<file path="config.mk">
export PLATFORM = ihp-sg13g2
export DESIGN_NAME = segment_rx
export DESIGN_NICKNAME = d
export VERILOG_FILES = /design/src/rtl/segment_rx.sv
export SDC_FILE = /design/constraint.sdc
export NUM_CORES = 1
export LEC_CHECK = 0
export BUFFER_PORTS_ARGS = -buffer_cell sg13g2_buf_2
export CAP_MARGIN = 10
export CORE_MARGIN = 20
export CORE_UTILIZATION = 41
export DETAILED_ROUTE_END_ITERATION = 12
export PLACE_DENSITY = 0.63
export SETUP_SLACK_MARGIN = 0.2
export SKIP_LAST_GASP = 1
export SLEW_MARGIN = 25
export SYNTH_ARGS = -nofsm -noshare
export SYNTH_HDL_FRONTEND = slang
export SYNTH_SLANG_ARGS = --single-unit
</file>
<file path="constraint.sdc">
create_clock -name clk -period 1.6 [get_ports clk]
set_clock_uncertainty 0.1 [all_clocks]
set_input_delay 0.16 -clock clk [delete_from_list [all_inputs] [get_ports clk]]
set_output_delay 0.16 -clock clk [all_outputs]
set_load 0.05 [all_outputs]
</file>
<file path="src/rtl/segment_rx.sv">
// segment_rx: receives a multiplexed 4-digit seven-segment display bus
// (active-low digit select plus active-high segment code), debounces each
// presented digit and assembles complete frames into a 16-bit hex value.
// A digit commits once its select/segment pair has been seen unchanged on
// STABLE_CNT consecutive rising edges. When all four digits have committed,
// value is loaded and frame_valid pulses for one cycle.
// Optional build macro: SEGMENT_RX_DP_EN adds the dp output and captures each
// digit's decimal point. Without it, any pattern with the decimal point lit
// is treated as unrecognised.
module segment_rx #(
    parameter int unsigned STABLE_CNT = 4
) (
    input  logic        clk,
    input  logic        rst_n,
    input  logic [3:0]  dsel_in,
    input  logic [7:0]  seg_in,
    input  logic        clear,
`ifdef SEGMENT_RX_DP_EN
    output logic [3:0]  dp,
`endif
    output logic [15:0] value,
    output logic        frame_valid,
    output logic [3:0]  digit_ok,
    output logic        err
);

    // The run counter holds (edges seen unchanged - 1), so a digit is stable
    // for STABLE_CNT edges when the counter already reads STABLE_CNT-2 and the
    // input still matches the sample.
    localparam logic [3:0] RUN_HIT = 4'(STABLE_CNT - 2);
    localparam logic [3:0] RUN_MAX = 4'hF;

    logic [11:0] sample_q;
    logic [3:0]  run_q, run_d;
    logic [15:0] hold_q, hold_d;
    logic [15:0] value_q;
    logic        frame_valid_q;
    logic [3:0]  digit_ok_q, ok_set;
    logic        err_q;
    logic [3:0]  hdp_q, hdp_d;
    logic [3:0]  dp_q;

    logic        same, stable;
    logic        sel_ok;
    logic [1:0]  sel_idx;
    logic        known;
    logic [3:0]  nib;
    logic        commit, bad, frame_done;

    // Select decode: exactly one active-low line picks a digit; anything else
    // (blank or several lines low) is not a digit.
    always_comb begin
        sel_ok  = 1'b1;
        sel_idx = 2'd0;
        case (dsel_in)
            4'b1110: sel_idx = 2'd0;
            4'b1101: sel_idx = 2'd1;
            4'b1011: sel_idx = 2'd2;
            4'b0111: sel_idx = 2'd3;
            default: sel_ok  = 1'b0;
        endcase
    end

    // Segment decode of seg_in[6:0] into a hex nibble.
    always_comb begin
        known = 1'b1;
        nib   = 4'h0;
        case (seg_in[6:0])
            7'h3F: nib = 4'h0;
            7'h06: nib = 4'h1;
            7'h5B: nib = 4'h2;
            7'h4F: nib = 4'h3;
            7'h66: nib = 4'h4;
            7'h6D: nib = 4'h5;
            7'h7D: nib = 4'h6;
            7'h07: nib = 4'h7;
            7'h7F: nib = 4'h8;
            7'h6F: nib = 4'h9;
            7'h77: nib = 4'hA;
            7'h7C: nib = 4'hB;
            7'h39: nib = 4'hC;
            7'h5E: nib = 4'hD;
            7'h79: nib = 4'hE;
            7'h71: nib = 4'hF;
            default: known = 1'b0;
        endcase
`ifndef SEGMENT_RX_DP_EN
        // No decimal-point support: a lit DP makes the pattern unrecognised.
        if (seg_in[7]) known = 1'b0;
`endif
    end

    // Stability detection, commit qualification and next holding contents.
    always_comb begin
        same       = ({dsel_in, seg_in} == sample_q);
        stable     = same && (run_q == RUN_HIT);
        commit     = stable && sel_ok && known && !clear;
        bad        = stable && sel_ok && !known;
        if (clear || !same)       run_d = 4'd0;
        else if (run_q == RUN_MAX) run_d = RUN_MAX;
        else                      run_d = run_q + 4'd1;
        ok_set     = digit_ok_q | (commit ? (4'b0001 << sel_idx) : 4'b0000);
        frame_done = commit && (ok_set == 4'hF);
        hold_d     = hold_q;
        hdp_d      = hdp_q;
        if (commit) begin
            hold_d[{sel_idx, 2'b00} +: 4] = nib;
            hdp_d[sel_idx]                = seg_in[7];
        end
    end

    // Sample/run tracking, digit holding, frame assembly and flags.
    always_ff @(posedge clk or negedge rst_n) begin
        if (!rst_n) begin
            sample_q      <= {4'hF, 8'h00};
            run_q         <= 4'd0;
            hold_q        <= 16'h0000;
            hdp_q         <= 4'h0;
            value_q       <= 16'h0000;
            dp_q          <= 4'h0;
            frame_valid_q <= 1'b0;
            digit_ok_q    <= 4'h0;
            err_q         <= 1'b0;
        end else begin
            sample_q <= {dsel_in, seg_in};
            run_q    <= run_d;
            hold_q   <= hold_d;
            hdp_q    <= hdp_d;
            if (clear) begin
                digit_ok_q    <= 4'h0;
                err_q         <= 1'b0;
                frame_valid_q <= 1'b0;
            end else begin
                digit_ok_q    <= frame_done ? 4'h0 : ok_set;
                err_q         <= err_q | bad;
                frame_valid_q <= frame_done;
                if (frame_done) begin
                    value_q <= hold_d;
                    dp_q    <= hdp_d;
                end
            end
        end
    end

    assign value       = value_q;
    assign frame_valid = frame_valid_q;
    assign digit_ok    = digit_ok_q;
    assign err         = err_q;
`ifdef SEGMENT_RX_DP_EN
    assign dp          = dp_q;
`else
    logic unused_dp;
    assign unused_dp = ^dp_q;
`endif

endmodule

</file>
<file path="ihp-sg13g2_excerpts/config.mk">
# Some lines of ihp-sg13g2/config.mk
# The design's config.mk overrides what is set with ?=.
export DONT_USE_CELLS += \
sg13g2_lgcp_1 \
sg13g2_sighold \
sg13g2_slgcp_1 \
sg13g2_dfrbp_2
export IO_PLACER_V ?= Metal2
export IO_PLACER_H ?= Metal3
export CORE_MARGIN ?= 17.5
export PLACE_DENSITY ?= 0.65
export MIN_ROUTING_LAYER    ?= Metal2
export MAX_ROUTING_LAYER    ?= Metal5
</file>
<file path="ihp-sg13g2_excerpts/tech.lef">
# Some lines of ihp-sg13g2/lef/sg13g2_tech.lef
LAYER Metal1
  TYPE ROUTING ;
  DIRECTION HORIZONTAL ;
  PITCH 0.42 ;
  WIDTH 0.16 ;
END Metal1
LAYER Metal2
  TYPE ROUTING ;
  DIRECTION VERTICAL ;
  PITCH 0.48 ;
  WIDTH 0.20 ;
END Metal2
LAYER Metal3
  TYPE ROUTING ;
  DIRECTION HORIZONTAL ;
  PITCH 0.42 ;
  WIDTH 0.20 ;
END Metal3
LAYER Metal4
  TYPE ROUTING ;
  DIRECTION VERTICAL ;
  PITCH 0.48 ;
  WIDTH 0.20 ;
END Metal4
LAYER Metal5
  TYPE ROUTING ;
  DIRECTION HORIZONTAL ;
  PITCH 0.42 ;
  WIDTH 0.20 ;
END Metal5
# Some lines of ihp-sg13g2/lef/sg13g2_stdcell.lef
SITE CoreSite
  CLASS CORE ;
  SIZE 0.48 BY 3.78 ;
END CoreSite
</file>
<file path="ihp-sg13g2_excerpts/setRC.tcl">
# Some lines of ihp-sg13g2/setRC.tcl
# kohm/um and pF/um, for estimates until the routed wires are extracted.
set_layer_rc -layer Metal2 -resistance 2.53519E-03 -capacitance 1.69121E-04
set_layer_rc -layer Metal3 -resistance 1.54329E-03 -capacitance 1.82832E-04
set_layer_rc -layer Metal4 -resistance 6.31424E-04 -capacitance 1.66454E-04
set_layer_rc -layer Metal5 -resistance 6.84051E-04 -capacitance 8.57431E-05
set_wire_rc -signal -resistance 2.07259E-03 -capacitance 1.73072E-04
set_wire_rc -clock -resistance 2.48603E-03 -capacitance 1.44812E-04
</file>
<file path="ihp-sg13g2_excerpts/cells.lib">
/* Excerpt of the cell library that the flow read, with its values unchanged. Cells: for some kinds
   of gate, the type with the most total area after synthesis of the first run. It also covers part
   of the worst setup path after synthesis of the first run. Some of that path's arcs have their
   delay table, in full. Of an arc's conditions, only those that set its delay on the path are kept.
   Everything else is left out. */
/* ihp-sg13g2/lib/sg13g2_stdcell_typ_1p20V_25C.lib */
library (sg13g2_stdcell_typ_1p20V_25C) {
  delay_model : table_lookup;
  capacitive_load_unit (1,pf);
  leakage_power_unit : "1pW";
  time_unit : "1ns";
  voltage_unit : "1V";
  nom_temperature : 25;
  nom_voltage : 1.2;
  operating_conditions (sg13g2_stdcell_typ_1p20V_25C) {
    process : 1;
    temperature : 25;
    voltage : 1.2;
  }
  lu_table_template (TIMING_DELAY_7x7ds1) {
    variable_1 : input_net_transition;
    variable_2 : total_output_net_capacitance;
  }
  cell (sg13g2_a21oi_1) {
    area : 9.072;
    cell_leakage_power : 114.477;
    pin (Y) {
      direction : "output";
      function : "!((A1*A2)+B1)";
    }
    pin (A1) {
      direction : "input";
      capacitance : 0.00301392;
      rise_capacitance : 0.00298592;
      fall_capacitance : 0.00304192;
    }
    pin (A2) {
      direction : "input";
      capacitance : 0.00304949;
      rise_capacitance : 0.00309582;
      fall_capacitance : 0.00300316;
    }
    pin (B1) {
      direction : "input";
      capacitance : 0.00287829;
      rise_capacitance : 0.0029488;
      fall_capacitance : 0.00280779;
    }
  }
  cell (sg13g2_a221oi_1) {
    area : 14.5152;
    pin (Y) {
      direction : "output";
      function : "!((A1*A2)+(B1*B2)+C1)";
      timing () {
        related_pin : "C1";
        timing_sense : negative_unate;
        timing_type : combinational;
        when : "(!A1 * !A2 * B1 * !B2)";
        cell_rise (TIMING_DELAY_7x7ds1) {
          index_1 ("0.0186, 0.0966, 0.174, 0.3294, 0.6408, 1.263, 2.5074");
          index_2 ("0.001, 0.0234, 0.039, 0.0648, 0.108, 0.18, 0.3");
          values ( \
            "0.0608354, 0.227885, 0.341697, 0.529318, 0.843513, 1.36626, 2.23792", \
            "0.0892334, 0.26018, 0.37449, 0.563122, 0.87719, 1.40026, 2.27207", \
            "0.109292, 0.292247, 0.406441, 0.594483, 0.909389, 1.43285, 2.30499", \
            "0.137198, 0.353747, 0.473468, 0.66322, 0.977477, 1.50082, 2.3732", \
            "0.175883, 0.451569, 0.591102, 0.796462, 1.11776, 1.64131, 2.51338", \
            "0.228116, 0.588272, 0.763505, 1.01112, 1.37087, 1.91693, 2.78838", \
            "0.29925, 0.771963, 1.00366, 1.3207, 1.76815, 2.39893, 3.33436" \
          );
        }
      }
    }
    pin (A1) {
      direction : "input";
      capacitance : 0.00296655;
      rise_capacitance : 0.00294125;
      fall_capacitance : 0.00299185;
    }
    pin (A2) {
      direction : "input";
      capacitance : 0.00300247;
      rise_capacitance : 0.00305076;
      fall_capacitance : 0.00295419;
    }
    pin (B1) {
      direction : "input";
      capacitance : 0.00292453;
      rise_capacitance : 0.00291621;
      fall_capacitance : 0.00293285;
    }
    pin (B2) {
      direction : "input";
      capacitance : 0.00302059;
      rise_capacitance : 0.00308525;
      fall_capacitance : 0.00295594;
    }
    pin (C1) {
      direction : "input";
      capacitance : 0.0028559;
      rise_capacitance : 0.00293337;
      fall_capacitance : 0.00277843;
    }
  }
  cell (sg13g2_buf_2) {
    area : 9.072;
    pin (X) {
      direction : "output";
      function : "A";
      timing () {
        related_pin : "A";
        timing_sense : positive_unate;
        timing_type : combinational;
        cell_fall (TIMING_DELAY_7x7ds1) {
          index_1 ("0.0186, 0.0966, 0.174, 0.3294, 0.6408, 1.263, 2.5074");
          index_2 ("0.001, 0.0468, 0.078, 0.1296, 0.216, 0.36, 0.6");
          values ( \
            "0.0610477, 0.122568, 0.157706, 0.215185, 0.311077, 0.470558, 0.736255", \
            "0.0973287, 0.160149, 0.195372, 0.252816, 0.348678, 0.508213, 0.773823", \
            "0.121182, 0.185907, 0.221283, 0.278717, 0.374545, 0.533945, 0.799671", \
            "0.154834, 0.224317, 0.259635, 0.317004, 0.4127, 0.572011, 0.837483", \
            "0.200369, 0.278554, 0.314848, 0.371552, 0.466412, 0.625818, 0.890958", \
            "0.25536, 0.348347, 0.386094, 0.442896, 0.537948, 0.696205, 0.961124", \
            "0.323575, 0.436744, 0.478766, 0.539276, 0.635419, 0.794093, 1.05872" \
          );
        }
      }
    }
    pin (A) {
      direction : "input";
      capacitance : 0.00261926;
      rise_capacitance : 0.002663;
      fall_capacitance : 0.00257552;
    }
  }
  cell (sg13g2_dfrbpq_1) {
    area : 48.9888;
    cell_leakage_power : 510.516;
    pin (Q) {
      direction : "output";
      function : "IQ";
    }
    pin (CLK) {
      direction : "input";
      capacitance : 0.00276968;
      rise_capacitance : 0.00296935;
      fall_capacitance : 0.00253673;
    }
    pin (D) {
      direction : "input";
      capacitance : 0.00141962;
      rise_capacitance : 0.00140953;
      fall_capacitance : 0.00142972;
    }
    pin (RESET_B) {
      direction : "input";
      capacitance : 0.00508666;
      rise_capacitance : 0.00509659;
      fall_capacitance : 0.00507838;
    }
    ff (IQ,IQN) {
      clear : "RESET_B'";
      clocked_on : "CLK";
      next_state : "D";
    }
  }
  cell (sg13g2_mux2_1) {
    area : 18.144;
    cell_leakage_power : 246.339;
    pin (X) {
      direction : "output";
      function : "(!S*A0)+(S*A1)";
    }
    pin (A0) {
      direction : "input";
      capacitance : 0.00278055;
      rise_capacitance : 0.00282301;
      fall_capacitance : 0.00273808;
    }
    pin (A1) {
      direction : "input";
      capacitance : 0.00288461;
      rise_capacitance : 0.0029269;
      fall_capacitance : 0.00284232;
    }
    pin (S) {
      direction : "input";
      capacitance : 0.00505031;
      rise_capacitance : 0.00509659;
      fall_capacitance : 0.00500403;
    }
  }
  cell (sg13g2_nor4_2) {
    area : 21.7728;
    pin (Y) {
      direction : "output";
      function : "!(A+B+C+D)";
      timing () {
        related_pin : "C";
        timing_sense : negative_unate;
        timing_type : combinational;
        cell_rise (TIMING_DELAY_7x7ds1) {
          index_1 ("0.0186, 0.0966, 0.174, 0.3294, 0.6408, 1.263, 2.5074");
          index_2 ("0.001, 0.0468, 0.078, 0.1296, 0.216, 0.36, 0.6");
          values ( \
            "0.0914896, 0.366506, 0.550948, 0.855455, 1.36546, 2.2153, 3.6316", \
            "0.115165, 0.392629, 0.577629, 0.883228, 1.39341, 2.24354, 3.6603", \
            "0.13108, 0.416917, 0.602156, 0.908036, 1.41844, 2.26848, 3.6865", \
            "0.153907, 0.466131, 0.653109, 0.959166, 1.47017, 2.32141, 3.73868", \
            "0.184139, 0.555214, 0.753106, 1.06475, 1.57717, 2.42881, 3.84633", \
            "0.230443, 0.693614, 0.92144, 1.25852, 1.78741, 2.64101, 4.05772", \
            "0.308915, 0.898428, 1.17894, 1.57503, 2.16212, 3.05847, 4.48963" \
          );
        }
      }
    }
    pin (A) {
      direction : "input";
      capacitance : 0.00575888;
      rise_capacitance : 0.00569235;
      fall_capacitance : 0.0058254;
    }
    pin (B) {
      direction : "input";
      capacitance : 0.00571716;
      rise_capacitance : 0.00569981;
      fall_capacitance : 0.0057345;
    }
    pin (C) {
      direction : "input";
      capacitance : 0.00567206;
      rise_capacitance : 0.00570015;
      fall_capacitance : 0.00564397;
    }
    pin (D) {
      direction : "input";
      capacitance : 0.00553397;
      rise_capacitance : 0.00571868;
      fall_capacitance : 0.00534926;
    }
  }
  cell (sg13g2_o21ai_1) {
    area : 9.072;
    cell_leakage_power : 126.64;
    pin (Y) {
      direction : "output";
      function : "!((A1+A2)*B1)";
    }
    pin (A1) {
      direction : "input";
      capacitance : 0.00337155;
      rise_capacitance : 0.00346418;
      fall_capacitance : 0.00327892;
    }
    pin (A2) {
      direction : "input";
      capacitance : 0.0033406;
      rise_capacitance : 0.00352754;
      fall_capacitance : 0.00315366;
    }
    pin (B1) {
      direction : "input";
      capacitance : 0.00320963;
      rise_capacitance : 0.00329962;
      fall_capacitance : 0.00311964;
    }
  }
  cell (sg13g2_xor2_1) {
    area : 14.5152;
    cell_leakage_power : 184.817;
    pin (X) {
      direction : "output";
      function : "(A^B)";
    }
    pin (A) {
      direction : "input";
      capacitance : 0.00574527;
      rise_capacitance : 0.00581365;
      fall_capacitance : 0.00567688;
    }
    pin (B) {
      direction : "input";
      capacitance : 0.00513561;
      rise_capacitance : 0.00521677;
      fall_capacitance : 0.00505445;
    }
  }
}
</file>
Word level (Yosys, flattened, before mapping)
Cells that the tools add are included.
{"block": "word_totals", "elab_cells": 66, "register_bits": 54, "input_bits": 15, "out_inout_bits": 22}
{"block": "op_classes", "add_sub_neg": 2, "reduce_logical": 13, "bitwise_logic": 3, "n_mux": 14, "eq_ne": 24, "n_shift": 3}
{"cell": "7-bit == test, second input constant", "count": 12}
{"cell": "4-bit one-hot mux with 15 select lines", "count": 1}
{"cell": "4-bit == test, second input constant", "count": 5}
{"cell": "4-bit 2-to-1 mux", "count": 5}
{"cell": "16-bit bitwise mux", "count": 1}
{"cell": "16-bit 2-to-1 mux", "count": 1}
{"cell": "16-bit OR reduction", "count": 1}
{"cell": "4-bit by 6-bit variable shift with 16-bit output, first input constant", "count": 1}
{"cell": "4-bit by 6-bit variable part select with 16-bit output", "count": 1}
{"cell": "7-bit by 3-bit == test with 1-bit output, second input constant", "count": 2}
{"cell": "7-bit by 6-bit == test with 1-bit output, second input constant", "count": 2}
{"cell": "12-bit == test", "count": 1}
{"cell": "1-bit logical AND", "count": 6}
{"cell": "4-bit negator with 6-bit output", "count": 1}
{"cell": "2-bit one-hot mux with 3 select lines", "count": 1}
{"cell": "1-bit 2-to-1 mux", "count": 5}
{"cell": "4-bit by 1-bit adder with 4-bit output, second input constant", "count": 1}
{"cell": "4-bit by 2-bit == test with 1-bit output, second input constant", "count": 1}
{"cell": "4-bit by 3-bit == test with 1-bit output, second input constant", "count": 1}
{"cell": "4-bit bitwise OR", "count": 1}
{"cell": "4-bit OR reduction", "count": 1}
{"cell": "1-bit by 2-bit left shift with 4-bit output, first input constant", "count": 1}
{"cell": "1-bit zero test", "count": 3}
{"cell": "2-bit AND reduction", "count": 1}
{"cell": "3 further kinds", "count": 3}

Longest topological paths before layout
Gate-level depths: netlist of the first run.
{"block": "logic_depth", "word_depth": 12, "ltp_mapped": 11, "depth_no_buf": 7}

Worst setup path before layout of the first run
No wires, ideal clock.
{"block": "synth_timing", "path_type": "in2reg", "from": "in seg_in[6]", "to": "reg value_q[1] (netlist: value[1])", "arrival_time_ns": 1.229, "n_path_buf": 4, "stages": 11, "slack_ns": 0.153, "cell_sequence": "buf_8 -> xor2_1 -> nor4_2 -> nand4_1 -> buf_4 -> nor3_2 -> nand3b_1 -> buf_2 -> buf_4 -> a221oi_1 -> a21o_1"}
{"block": "synth_between", "elab_chain_cells": 11, "word_cells_on_any_way": 33, "cone_classes": "18 x eq/ne; 1 x shift; 6 x mux; 1 x bitwise; 7 x reduce/logical"}
{"item": "start, declared", "line": "16", "rtl": "input logic [7:0] seg_in,"}
{"item": "7-bit == test (tied with other cells)", "line": "68", "rtl": "case (seg_in[6:0])"}
{"item": "16-bit OR reduction (no line)"}
{"item": "1-bit 2-to-1 mux", "line": "68"}
{"item": "1-bit 2-to-1 mux", "line": "89", "rtl": "if (seg_in[7]) known = 1'b0;"}
{"item": "1-bit logical AND (2 in series)", "line": "97", "rtl": "commit = stable && sel_ok && known && !clear;"}
{"item": "4-bit 2-to-1 mux", "line": "102", "rtl": "ok_set = digit_ok_q | (commit ? (4'b0001 << sel_idx) : 4'b0000);"}
{"item": "4-bit bitwise OR", "line": "102"}
{"item": "4-bit == test", "line": "103", "rtl": "frame_done = commit && (ok_set == 4'hF);"}
{"item": "1-bit logical AND", "line": "103"}
{"item": "2-bit AND reduction (no line)"}
{"item": "end signal, assigned", "line": "138", "rtl": "value_q <= hold_d;"}
{"item": "end, declared", "line": "36", "rtl": "logic [15:0] value_q;"}
Parallel ways exist; a longest one is shown, timed or not.
A chain may end at the register's enable or synchronous reset.

Final worst setup path of the first run
{"block": "layout_timing", "from": "reg sample_q[2]", "to": "reg value_q[15] (netlist: value[15])"}
{"block": "layout_between", "word_cells_on_any_way": 11, "cone_classes": "2 x eq/ne; 2 x mux; 1 x bitwise; 6 x reduce/logical"}
{"item": "start, declared", "line": "33", "rtl": "logic [11:0] sample_q;"}
{"item": "start signal, assigned", "line": "115", "rtl": "sample_q <= {4'hF, 8'h00};"}
{"item": "start signal, assigned", "line": "125", "rtl": "sample_q <= {dsel_in, seg_in};"}
{"item": "12-bit == test", "line": "95", "rtl": "same = ({dsel_in, seg_in} == sample_q);"}
{"item": "1-bit logical AND", "line": "96", "rtl": "stable = same && (run_q == RUN_HIT);"}
{"item": "1-bit logical AND (3 in series)", "line": "97"}
{"item": "16-bit 2-to-1 mux", "line": "106", "rtl": "if (commit) begin"}
{"item": "via hold_d[15]", "line": "35", "rtl": "logic [15:0] hold_q, hold_d;"}
The timed path passes the listed nets, and every way through them passes these cells.

The excerpt's cells in the synthesized netlist of the first run
{"cell": "dfrbpq_1", "count": 54, "total_area_um2": 2645.4}
{"cell": "mux2_1", "count": 17, "total_area_um2": 308.4}
{"cell": "o21ai_1", "count": 22, "total_area_um2": 199.6}
{"cell": "a21oi_1", "count": 18, "total_area_um2": 163.3}
{"cell": "xor2_1", "count": 9, "total_area_um2": 130.6}
{"cell": "a221oi_1", "count": 5, "total_area_um2": 72.6}
{"cell": "buf_2", "count": 8, "total_area_um2": 72.6}
{"cell": "nor4_2", "count": 1, "total_area_um2": 21.8}
{"cell": "types not in the excerpt (23)", "count": 134, "total_area_um2": 1288.1}
{"cell": "total", "count": 268, "total_area_um2": 4902.4}

Cell delays on the worst setup path before layout of the first run
No wires, ideal clock.
{"block": "synth_path_start", "path_type": "in2reg", "port_arrival_ns": 0.1600}
{"cell": "buf_8", "pins": "A->X", "edges": "fall->fall", "input_transition_ns": 0.0000, "fanout": 9, "load_cap_pF": 0.0282, "arc_delay_ns": 0.0637}
{"cell": "xor2_1", "pins": "A->X", "edges": "fall->fall", "input_transition_ns": 0.0255, "fanout": 1, "load_cap_pF": 0.0056, "arc_delay_ns": 0.1030}
{"cell": "nor4_2", "pins": "C->Y", "edges": "fall->rise", "input_transition_ns": 0.0556, "fanout": 1, "load_cap_pF": 0.0031, "arc_delay_ns": 0.1156}
{"cell": "nand4_1", "pins": "C->Y", "edges": "rise->fall", "input_transition_ns": 0.0921, "fanout": 1, "load_cap_pF": 0.0036, "arc_delay_ns": 0.1240}
{"cell": "buf_4", "pins": "A->X", "edges": "fall->fall", "input_transition_ns": 0.0875, "fanout": 9, "load_cap_pF": 0.0271, "arc_delay_ns": 0.1138}
{"cell": "nor3_2", "pins": "B->Y", "edges": "fall->rise", "input_transition_ns": 0.0374, "fanout": 2, "load_cap_pF": 0.0062, "arc_delay_ns": 0.0939}
{"cell": "nand3b_1", "pins": "B->Y", "edges": "rise->fall", "input_transition_ns": 0.0784, "fanout": 1, "load_cap_pF": 0.0026, "arc_delay_ns": 0.0853}
{"cell": "buf_2", "pins": "A->X", "edges": "fall->fall", "input_transition_ns": 0.0586, "fanout": 4, "load_cap_pF": 0.0128, "arc_delay_ns": 0.0956}
{"cell": "buf_4", "pins": "A->X", "edges": "fall->fall", "input_transition_ns": 0.0340, "fanout": 10, "load_cap_pF": 0.0434, "arc_delay_ns": 0.0993}
{"cell": "a221oi_1", "pins": "C1->Y", "edges": "fall->rise", "input_transition_ns": 0.0475, "fanout": 1, "load_cap_pF": 0.0027, "arc_delay_ns": 0.0841}
{"cell": "a21o_1", "pins": "B1->X", "edges": "rise->rise", "input_transition_ns": 0.1057, "fanout": 1, "load_cap_pF": 0.0014, "arc_delay_ns": 0.0907}
{"block": "synth_path_end", "arrival_time_ns": 1.2292, "required_ns": 1.3817, "slack_ns": 0.1526}

==> impl_metrics.ini, run 1 <==
[place]
place_inst = 348
dp_hpwl_um = 6990
port_buffers = 36
gpl.final_weighted_congestion = 0.476

[global_routing]
maximum_number_of_pins_on_one_net_before_global_route_repair = 9
via_count_of_the_first_global_routing_pass = 2294
grt_pass1_wl_um = 14700
globalRoute.totalOverflow = 0
grt_antenna_before_repair = 0
global_route.usage.total = 0.0596

[drt]
metal3RoutedLength_um = 3940
viasPerCell = 6.02
metal4_wirelength_um = 288
antenna_violating_nets_post_route = 0
drc_violations_left = 0
drtPass1Iterations = 4
detailroute.via_count = 2269
routed_wl_um = 9250
number_of_design_rule_violations_left_by_the_first_detailed_router_iteration = 147
wirelength_metal2_um = 5020
routed_wire_length_per_instance_um = 24.5
maxUsedRoutingLayer = Metal4

[pwr]
peakVddDrop_mv = 3.51
p_per_area_nw_per_um2 = 414
total_power_uw = 2480
static-leakage-power_uw = 0.377

[yosys]
post_synth.cell_area_avg_um2 = 18.3
postSynth.topFlopCell = dfrbpq_1
synth-seq-area-share = 0.540
yosysTopAreaCellShare = 0.540
yosys-top-cells-area = dfrbpq_1, mux2_1, o21ai_1
synthesis.yosys.warnings = 1
syn-cell-area_um2 = 4900
synth.distinct_cells = 31
number_of_storage_elements_in_the_synthesis_netlist = 54
synthDominantAreaCellType = dfrbpq_1
synthesis.instances = 268
synth.cells.most_frequent = dfrbpq_1, o21ai_1, inv_1
mappedNetlistNets = 283
synthMostInstantiatedCell = dfrbpq_1

[cells_and_area]
insertedDiodeCount = 0
area_growth_syn_to_layout_pct = 22.1
final_nets = 392
drive_above_1_share = 0.194
final_cells = 377

[timing]
finalHoldWorstSlack_ns = 0.0255
final.setup.tns_ns = -0.0134
fmax_mhz = 620
number_of_pins_exceeding_their_max_slew_limit_in_the_final_report = 0
timing.slew.headroom = 0.876
postLayoutSetupSlackWorst_ns = -0.0134
setup_violations = 1
final.period_utilization = 1.01
grt_setup_unrepaired = true
period_needed_ns = 1.61
tightest_slew_ns = 0.310
final-hold-violation-count = 0
drv_fanout = 0

[floorplan]
ioPinCount = 37
die_height_um = 149
row_count = 28
fp.dieW_um = 149
initial_utilization = 0.425
die-area_um2 = 22300
core_um2 = 11500
well_tap_count = 0

[setup_path]
worst_setup_path_category = reg2reg
critical_path.max_fanout = 6
setup_crit_end = value[15]
worst_ep_required_time_ns = 1.62
worstReg2RegStart = sample_q[2]
timing.critical_path.from_type = flop
worstReg2RegEnd = value[15]
crit_path_end_kind = flop
cp_data_arrival_time_ns = 1.63
reg2regPathDepth = 10
ff2ff_setup_slack_ns = -0.01
crit_path_start = sample_q[2]

[cts]
ctsHtreeMaxLevel = 3
cts_root_buf = buf_4
cts_num_sinks = 54
clk_path_buf_depth = 2
cts_buffers = 9
tritoncts = built
worst_setup_hold_path_clk_slew_ns = 0.05
clk_latency_ns = 0.23

[run_status]
failed_checks = negative setup slack
run_status = finished with violations

[hold_path]
min_path_type = in2reg

[flow_run]
maxCapViolations = 0
==> cell families after synthesis <==
family	synth area share
compound gates	0.121
xor+xnor	0.0415
buf+inv	0.0625
flops	0.540
mux	0.0629
simple gates	0.172
==> layer usage <==
| layer | vias to the layer above | GRT usage |
|---|---|---|
| Metal5 | - | 0 |
| Metal4 | 0 | 0 |
| Metal3 | 42 | 0.0877 |
| Metal2 | 1042 | 0.160 |
| Metal1 | 1185 | - |
==> flip-flops by register name, summed over array words and instances, names as in the netlist <==
register / cells
err: 1
run_q: 4
hold_q: 16
frame_valid: 1
sample_q: 12
value: 16
digit_ok: 4
==> repair_timing <==
item | CTS | global route
pin swaps | 7 | 5
setup endpoints to repair | 34 | 35
gates resized for setup | 2 | 5
setup buffers | 4 | 8
hold buffers | 5 | 1
gates cloned | 0 | 0
endpoints found under the hold margin | 6 | 1
==> critical path, stage by stage (launching register included) <==
cell and delay [ns]:
dfrbpq_1 0.19, xor2_1 0.10, nor4_2 0.15, nand4_1 0.13
buf_4 0.12, buf_1 0.08, nand3b_1 0.16, buf_1 0.12
nor2_2 0.07, mux2_1 0.18, mux2_1 0.11
==> where the power goes <==
part,internal [uW],total (uW),switching (uW)
Clock,212,499,287
Sequential,1810,1820,3.99
Combinational,72.6,165,92.1
Total,2100,2480,383
==> metrics by stage <==
| stage | setup WS, ns | utilization | instance area [um^2] |
|---|---|---|---|
| CTS | 0.0601 | 0.510 | 5880 |
| finish | -0.0134 | 0.519 | 5990 |
| global route | -0.0814 | 0.519 | 5990 |
| detailed placement | -0.0918 | 0.487 | 5610 |
| floorplan | 0.183 | - | 4970 |
| global placement | -0.0453 | 0.487 | 5610 |
==> cell type report <==
| cell class | instances | area, um^2 |
|---|---|---|
| clock buffers | 9 | 131 |
| fillers | 673 | 5540 |
| flip-flops and latches | 54 | 2650 |
| multi-input cells | 178 | 1980 |
| repair buffers | 114 | 1110 |
| clock inverters | 2 | 10.9 |
| inverters | 20 | 109 |
==> placed cells by master (no fill, tap or decap) <==
master,instances
dfrbpq_1,53
buf_1,53
nor2_2,2
dlygate4sd3_1,6
nand2b_1,8
a21o_1,10
nor4_1,3
xor2_1,9
nand2_1,15
xnor2_1,5
and2_1,4
buf_4,13
nor3_1,9
a221oi_1,5
nand3b_1,7
a22oi_1,3
or4_1,2
nand4_1,3
nor4_2,2
or2_1,2
mux2_1,17
and4_1,1
or3_1,1
nand3_1,6
dfrbpq_2,1
o21ai_1,22
inv_1,22
a21oi_2,2
nor2b_1,3
nor2_1,16
and3_1,3
nor3_2,1
buf_8,5
a21oi_1,16
nand2b_2,1
buf_2,45
buf_16,1
==> worst min path at each step <==
stage | from | end | slack (ns) | depth (start not counted)
2_1_floorplan | seg_in[0] | sample_q[0] | 0.09 | 0
3_3_place_gp | value[3] | value[3] | 0.17 | 2
3_5_place_dp | hold_q[0] | hold_q[0] | 0.18 | 2
4_1_cts | seg_in[0] | sample_q[0] | -0.07 | 1
5_1_grt | seg_in[4] | sample_q[4] | 0.004 | 2
6_report | seg_in[4] | sample_q[4] | 0.03 | 2
No activity file was read; power rests on OpenSTA's default activity.
==> run 2: changes to the inputs <==
--- a/config.mk
+++ b/config.mk
@@ -8,9 +8,9 @@
 export BUFFER_PORTS_ARGS = -buffer_cell sg13g2_buf_2
 export CAP_MARGIN = 10
 export CORE_MARGIN = 20
-export CORE_UTILIZATION = 41
+export CORE_UTILIZATION = 55
 export DETAILED_ROUTE_END_ITERATION = 12
-export PLACE_DENSITY = 0.63
+export PLACE_DENSITY = 0.8
 export SETUP_SLACK_MARGIN = 0.2
 export SKIP_LAST_GASP = 1
 export SLEW_MARGIN = 25
==> run 2 against run 1 <==
Against the previous run: the flow still finishes with violations (negative setup slack); power hardly changed; die area is 19% lower; worst setup slack better by 0.0021 ns; maximum frequency is 0.13% higher; global-route usage is 1.6 points higher; final area is 2.6% higher; clock power is 1% lower; cell count is 2.7% higher; wire length is 5.5% higher; combinational power is 4% higher; via count is 5.5% higher; first-iteration DRC count is 45% higher; critical endpoint is now value[13]; largest cell class unchanged.
==> impl_metrics.ini, run 2 (synthesis gave the netlist of run 1 again) <==
[floorplan]
well_tap_count = 0
row_count = 24
initial_utilization = 0.574
fp.dieW_um = 134
core_um2 = 8530
die_height_um = 134
die-area_um2 = 18100
ioPinCount = 37

[drt]
drc_violations_left = 0
number_of_design_rule_violations_left_by_the_first_detailed_router_iteration = 213
routed_wire_length_per_instance_um = 25.2
metal4_wirelength_um = 471
wirelength_metal2_um = 5570
metal3RoutedLength_um = 3720
viasPerCell = 6.18
antenna_violating_nets_post_route = 0
detailroute.via_count = 2393
routed_wl_um = 9760
drtPass1Iterations = 4

[cells_and_area]
multi_input_comb_area_um2 = 1990
final_core_util = 0.720
area_growth_syn_to_layout_pct = 25.3
final_nets = 402
seqCellArea_um2 = 2650
fillCellCount = 368
final_cells = 387
postLayoutCellArea_um2 = 6140
layout_commonest_cell = buf_1
drive_above_1_share = 0.209
insertedDiodeCount = 0
most-common-layout-cells = buf_1, dfrbpq_1, buf_2

[place]
place_inst = 348
dp_hpwl_um = 6910
port_buffers = 36
placed_area_um2 = 5580
gpl.final_weighted_congestion = 0.477

[cts]
cts_buffers = 9
clk_latency_ns = 0.24
cts_root_buf = buf_4
cts_num_sinks = 54
worst_setup_hold_path_clk_slew_ns = 0.05
ctsHtreeMaxLevel = 3
clk_path_buf_depth = 2
tritoncts = built

[setup_path]
crit_path_start = sample_q[2]
worstReg2RegStart = sample_q[2]
worst_setup_path_category = reg2reg
crit_path_end_kind = flop
worst_ep_required_time_ns = 1.63
critical_path.max_fanout = 6
cp_data_arrival_time_ns = 1.64
timing.critical_path.from_type = flop

[global_routing]
grt_antenna_before_repair = 0
grt_pass1_wl_um = 15000
via_count_of_the_first_global_routing_pass = 2327
global_route.usage.total = 0.0753
maximum_number_of_pins_on_one_net_before_global_route_repair = 9
globalRoute.totalOverflow = 0

[timing]
final.period_utilization = 1.01
period_needed_ns = 1.61
drv_fanout = 0
final-hold-violation-count = 0
timing.slew.headroom = 0.896
fmax_mhz = 621
postLayoutSetupSlackWorst_ns = -0.0113
setup_violations = 1
tightest_slew_ns = 0.262
final.setup.tns_ns = -0.0113
grt_setup_unrepaired = true
number_of_pins_exceeding_their_max_slew_limit_in_the_final_report = 0

[run_status]
failed_checks = negative setup slack
run_status = finished with violations

[hold_path]
min_path_type = in2async

[pwr]
peakVddDrop_mv = 3.18
static-leakage-power_uw = 0.195
p_per_area_nw_per_um2 = 404

[flow_run]
maxCapViolations = 0
==> run 2: power by group <==
group          internal, uW  switching, uW
Clock                   211            283
Sequential             1810           4.07
Combinational          75.3           95.5
==> run 2: final cells by class <==
| type | count | area share |
|---|---|---|
| Inverter | 20 | 0.0177 |
| Clock buffer | 9 | 0.0213 |
| Sequential cell | 54 | 0.431 |
| Clock inverter | 2 | 0.00177 |
| Multi-Input combinational cell | 178 | 0.324 |
| Timing Repair Buffer | 124 | 0.205 |
==> run 2: what timing repair did <==
item                                    in CTS  in global routing
hold buffers                                 7                  0
hold endpoints to repair                     7                  0
pin swaps                                    9                  7
resized for setup                            5                 16
endpoints found under the setup margin      32                 36
setup buffers                               11                 10
==> run 2: through the flow <==
stage | hold slack (ns) | power, uW | setup slack (ns)
finish | 0.0318 | 2480 | -0.0113
global route | 0.0143 | 2540 | -0.110
CTS | 0.0246 | 2480 | 0.0437
detailed placement | 0.177 | 2000 | -0.0703
global placement | 0.171 | 1990 | -0.0103
floorplan | 0.0922 | 1930 | 0.183
==> run 2: layer usage <==
metal   global-route usage  vias to the layer above  part of all wire
Metal3               0.102                       95              0.38
Metal5                   0                        -                 0
Metal4             0.00106                        0             0.048
Metal1                   -                     1211                 -
Metal2               0.213                     1087              0.57
==> run 2: worst paths after layout <==
kind / slack (ns) / cells past startpoint / to
min in group clk: 0.06 / 2 / sample_q[7]
setup reg to reg: -0.01 / 10 / value[13]
setup / recovery: -0.01 / 10 / value[13]
hold / removal: 0.03 / 1 / hold_q[2]
max in group asynchronous: 0.86 / 3 / run_q[1]
hold reg to reg: 0.20 / 2 / hold_q[6]
==> run 2: critical path, cell delays in order, from the launching register on <==
cell and delay [ns]:
dfrbpq_1 0.18, xor2_1 0.10, nor4_1 0.16, nand4_1 0.14
buf_4 0.12, buf_1 0.07, nand3b_1 0.14, buf_2 0.14
o21ai_1 0.13, o21ai_1 0.10, mux2_1 0.12
==> run 3: changes to the inputs <==
--- a/config.mk
+++ b/config.mk
@@ -5,6 +5,7 @@
 export SDC_FILE = /design/constraint.sdc
 export NUM_CORES = 1
 export LEC_CHECK = 0
+export ABC_AREA = 1
 export BUFFER_PORTS_ARGS = -buffer_cell sg13g2_buf_2
 export CAP_MARGIN = 10
 export CORE_MARGIN = 20
==> run 3 against run 2 <==
Against the previous run: the flow still finishes with violations (negative setup slack); cell count rose by 21%; global-route usage fell by 0.33 points; register-to-register slack lost 0.03 ns; die area grew 0.29%; maximum frequency is 1.8% lower; sequential cell count did not move; largest power group unchanged.
==> impl_metrics.ini, run 3 <==
[run_status]
run_status = finished with violations
failed_checks = negative setup slack

[pwr]
power_switching_share = 0.148
p_per_area_nw_per_um2 = 386
fraction_of_power_consumed_by_sequential_logic = 0.739
power_frac_clock = 0.198
combinational_share_of_power = 0.063
p_switching_uw = 364
static-leakage-power_uw = 0.173
p_int_uw = 2090
peakVddDrop_mv = 4.07

[cells_and_area]
seqCellArea_um2 = 2650
final_nets = 484
area_growth_syn_to_layout_pct = 29.5
insertedDiodeCount = 0
most-common-layout-cells = buf_1, nand2_1, dfrbpq_1
drive_above_1_share = 0.254
layout_commonest_cell = buf_1
multi_input_comb_area_um2 = 2140
fillCellCount = 393

[timing]
drv_fanout = 0
final-hold-violation-count = 0
period_needed_ns = 1.64
grt_setup_unrepaired = true
timing.slew.headroom = 0.907
tightest_slew_ns = 0.234
number_of_pins_exceeding_their_max_slew_limit_in_the_final_report = 0
postLayoutSetupSlackWorst_ns = -0.0413
setup_violations = 20
final.setup.tns_ns = -0.497
final.period_utilization = 1.03
fmax_mhz = 609
finalHoldWorstSlack_ns = 0.0168

[global_routing]
grt_pass1_wl_um = 14700
globalRoute.totalOverflow = 0
grt_use_metal4 = 0.00159
maximum_number_of_pins_on_one_net_before_global_route_repair = 9
metal2_usage = 0.190
via_count_of_the_first_global_routing_pass = 2556
grt_antenna_before_repair = 0
grt_util_metal3 = 0.108
global_route.peak_usage_layer = Metal2
global_route.usage.total = 0.0720

[setup_path]
worst_setup_path_category = reg2reg
worstReg2RegEnd = value[2]
crit_path_start = sample_q[8]
reg2regPathDepth = 14
cp_data_arrival_time_ns = 1.66
crit_path_end_kind = flop
critical_path.max_fanout = 8
crit_path_cell_trace = xor2_1, nand2_1, nor2_1, and2_1, nand2b_1, nor2_2, nand3_1, nand2b_2, inv_1, nor2_2, nand2_2, buf_8, nand2_2, nand2_1
ff2ff_setup_slack_ns = -0.04
worstReg2RegStart = sample_q[8]
worst_ep_required_time_ns = 1.62
timing.critical_path.slowest_cell_delay_ns = 0.19
timing.critical_path.from_type = flop
worst_path_max_delay_cell = dfrbpq_1
setup_crit_end = value[2]

[cts]
cts_buffers = 9
tritoncts = built
cts_root_buf = buf_4
worst_setup_hold_path_clk_slew_ns = 0.05
cts_num_sinks = 54
clk_latency_ns = 0.23
ctsHtreeMaxLevel = 3
clk_path_buf_depth = 2

[yosys]
synth-seq-area-share = 0.537
synth.distinct_cells = 24
synthDominantAreaCellType = dfrbpq_1
synthMostInstantiatedCell = nand2_1
synthesis.yosys.warnings = 1
post_synth.cell_area_avg_um2 = 15.2
synth.cells.most_frequent = nand2_1, dfrbpq_1, nand3_1
mappedNetlistNets = 338
syn-cell-area_um2 = 4920
postSynth.topFlopCell = dfrbpq_1
number_of_storage_elements_in_the_synthesis_netlist = 54
yosysTopAreaCellShare = 0.537
yosys-top-cells-area = dfrbpq_1, nand2_1, nand3_1
synthesis.instances = 323

[drt]
routed_wire_length_per_instance_um = 19.3
number_of_design_rule_violations_left_by_the_first_detailed_router_iteration = 192
antenna_violating_nets_post_route = 0
routed_wl_um = 9070
drc_violations_left = 0
drtPass1Iterations = 4
detailroute.via_count = 2510
viasPerCell = 5.35

[floorplan]
die_height_um = 135
die-area_um2 = 18100
core_um2 = 8530
initial_utilization = 0.577
ioPinCount = 37
row_count = 24
well_tap_count = 0
fp.dieW_um = 135

[place]
port_buffers = 36
gpl.final_weighted_congestion = 0.481
dp_hpwl_um = 6830
dp_slack_ns = -0.149

[hold_path]
min_path_type = in2reg

[flow_run]
maxCapViolations = 0
## run 3: through the flow
step | util | power (uW) | area, um^2 | cells
detailed placement | 0.686 | 1980 | 5860 | 440
global route | 0.747 | 2530 | 6380 | 469
floorplan | - | 1900 | 4930 | 323
CTS | 0.736 | 2470 | 6280 | 467
global placement | 0.686 | 1980 | 5860 | 440
finish | 0.747 | 2460 | 6380 | 469
## run 3: worst min path at each step
stage | cells past startpoint | endpoint | from
detailed placement | 2 | value[12] | value[12]
CTS | 2 | sample_q[7] | seg_in[7]
finish | 2 | sample_q[7] | seg_in[7]
global route | 2 | sample_q[7] | seg_in[7]
global placement | 2 | value[2] | value[2]
floorplan | 0 | sample_q[0] | seg_in[0]
## run 3: power groups by stage
stage	registers, uW	clock network (uW)	logic, uW
finish	1820	487	154
global route	1820	539	173
CTS	1820	500	153
detailed placement	1840	0	137
global placement	1840	0	134
floorplan	1840	0	55.3
## run 3: layout make-up
class,instances,share of cell area
Multi-Input combinational cell,232,0.335
Sequential cell,54,0.415
Clock buffer,9,0.0205
Timing Repair Buffer,140,0.199
Inverter,32,0.0285
Clock inverter,2,0.00171
## run 3: routing by layer
metal   wire length [um]  share of wire
Metal2              5040           0.56
Metal3              3730           0.41
Metal4               272          0.030
Metal5                25         0.0028
## run 3: what timing repair did
item / CTS / global route
pin swaps: 17 / 14
setup endpoints to repair: 27 / 37
resized for setup: 14 / 19
hold buffers: 9 / 0
endpoints found under the hold margin: 9 / 0
setup buffers: 7 / 2
## run 3: cells by family (layout without fill, tap and decap cells)
family,Yosys count,in the layout,share of synthesized area
buffers and inverters,37,183,0.0479
xor gates and xnor gates,13,13,0.0383
DFF,54,54,0.537
and+or+nand+nor,202,202,0.345
AOI/OAI and AO/OA,17,17,0.0313
## run 3: critical path, delay by kind of cell, from the launching register on
family,cells,cell delay [ns]
and+or+nand+nor,11,0.94
DFF,1,0.19
buffers and inverters,2,0.17
xor gates and xnor gates,1,0.13
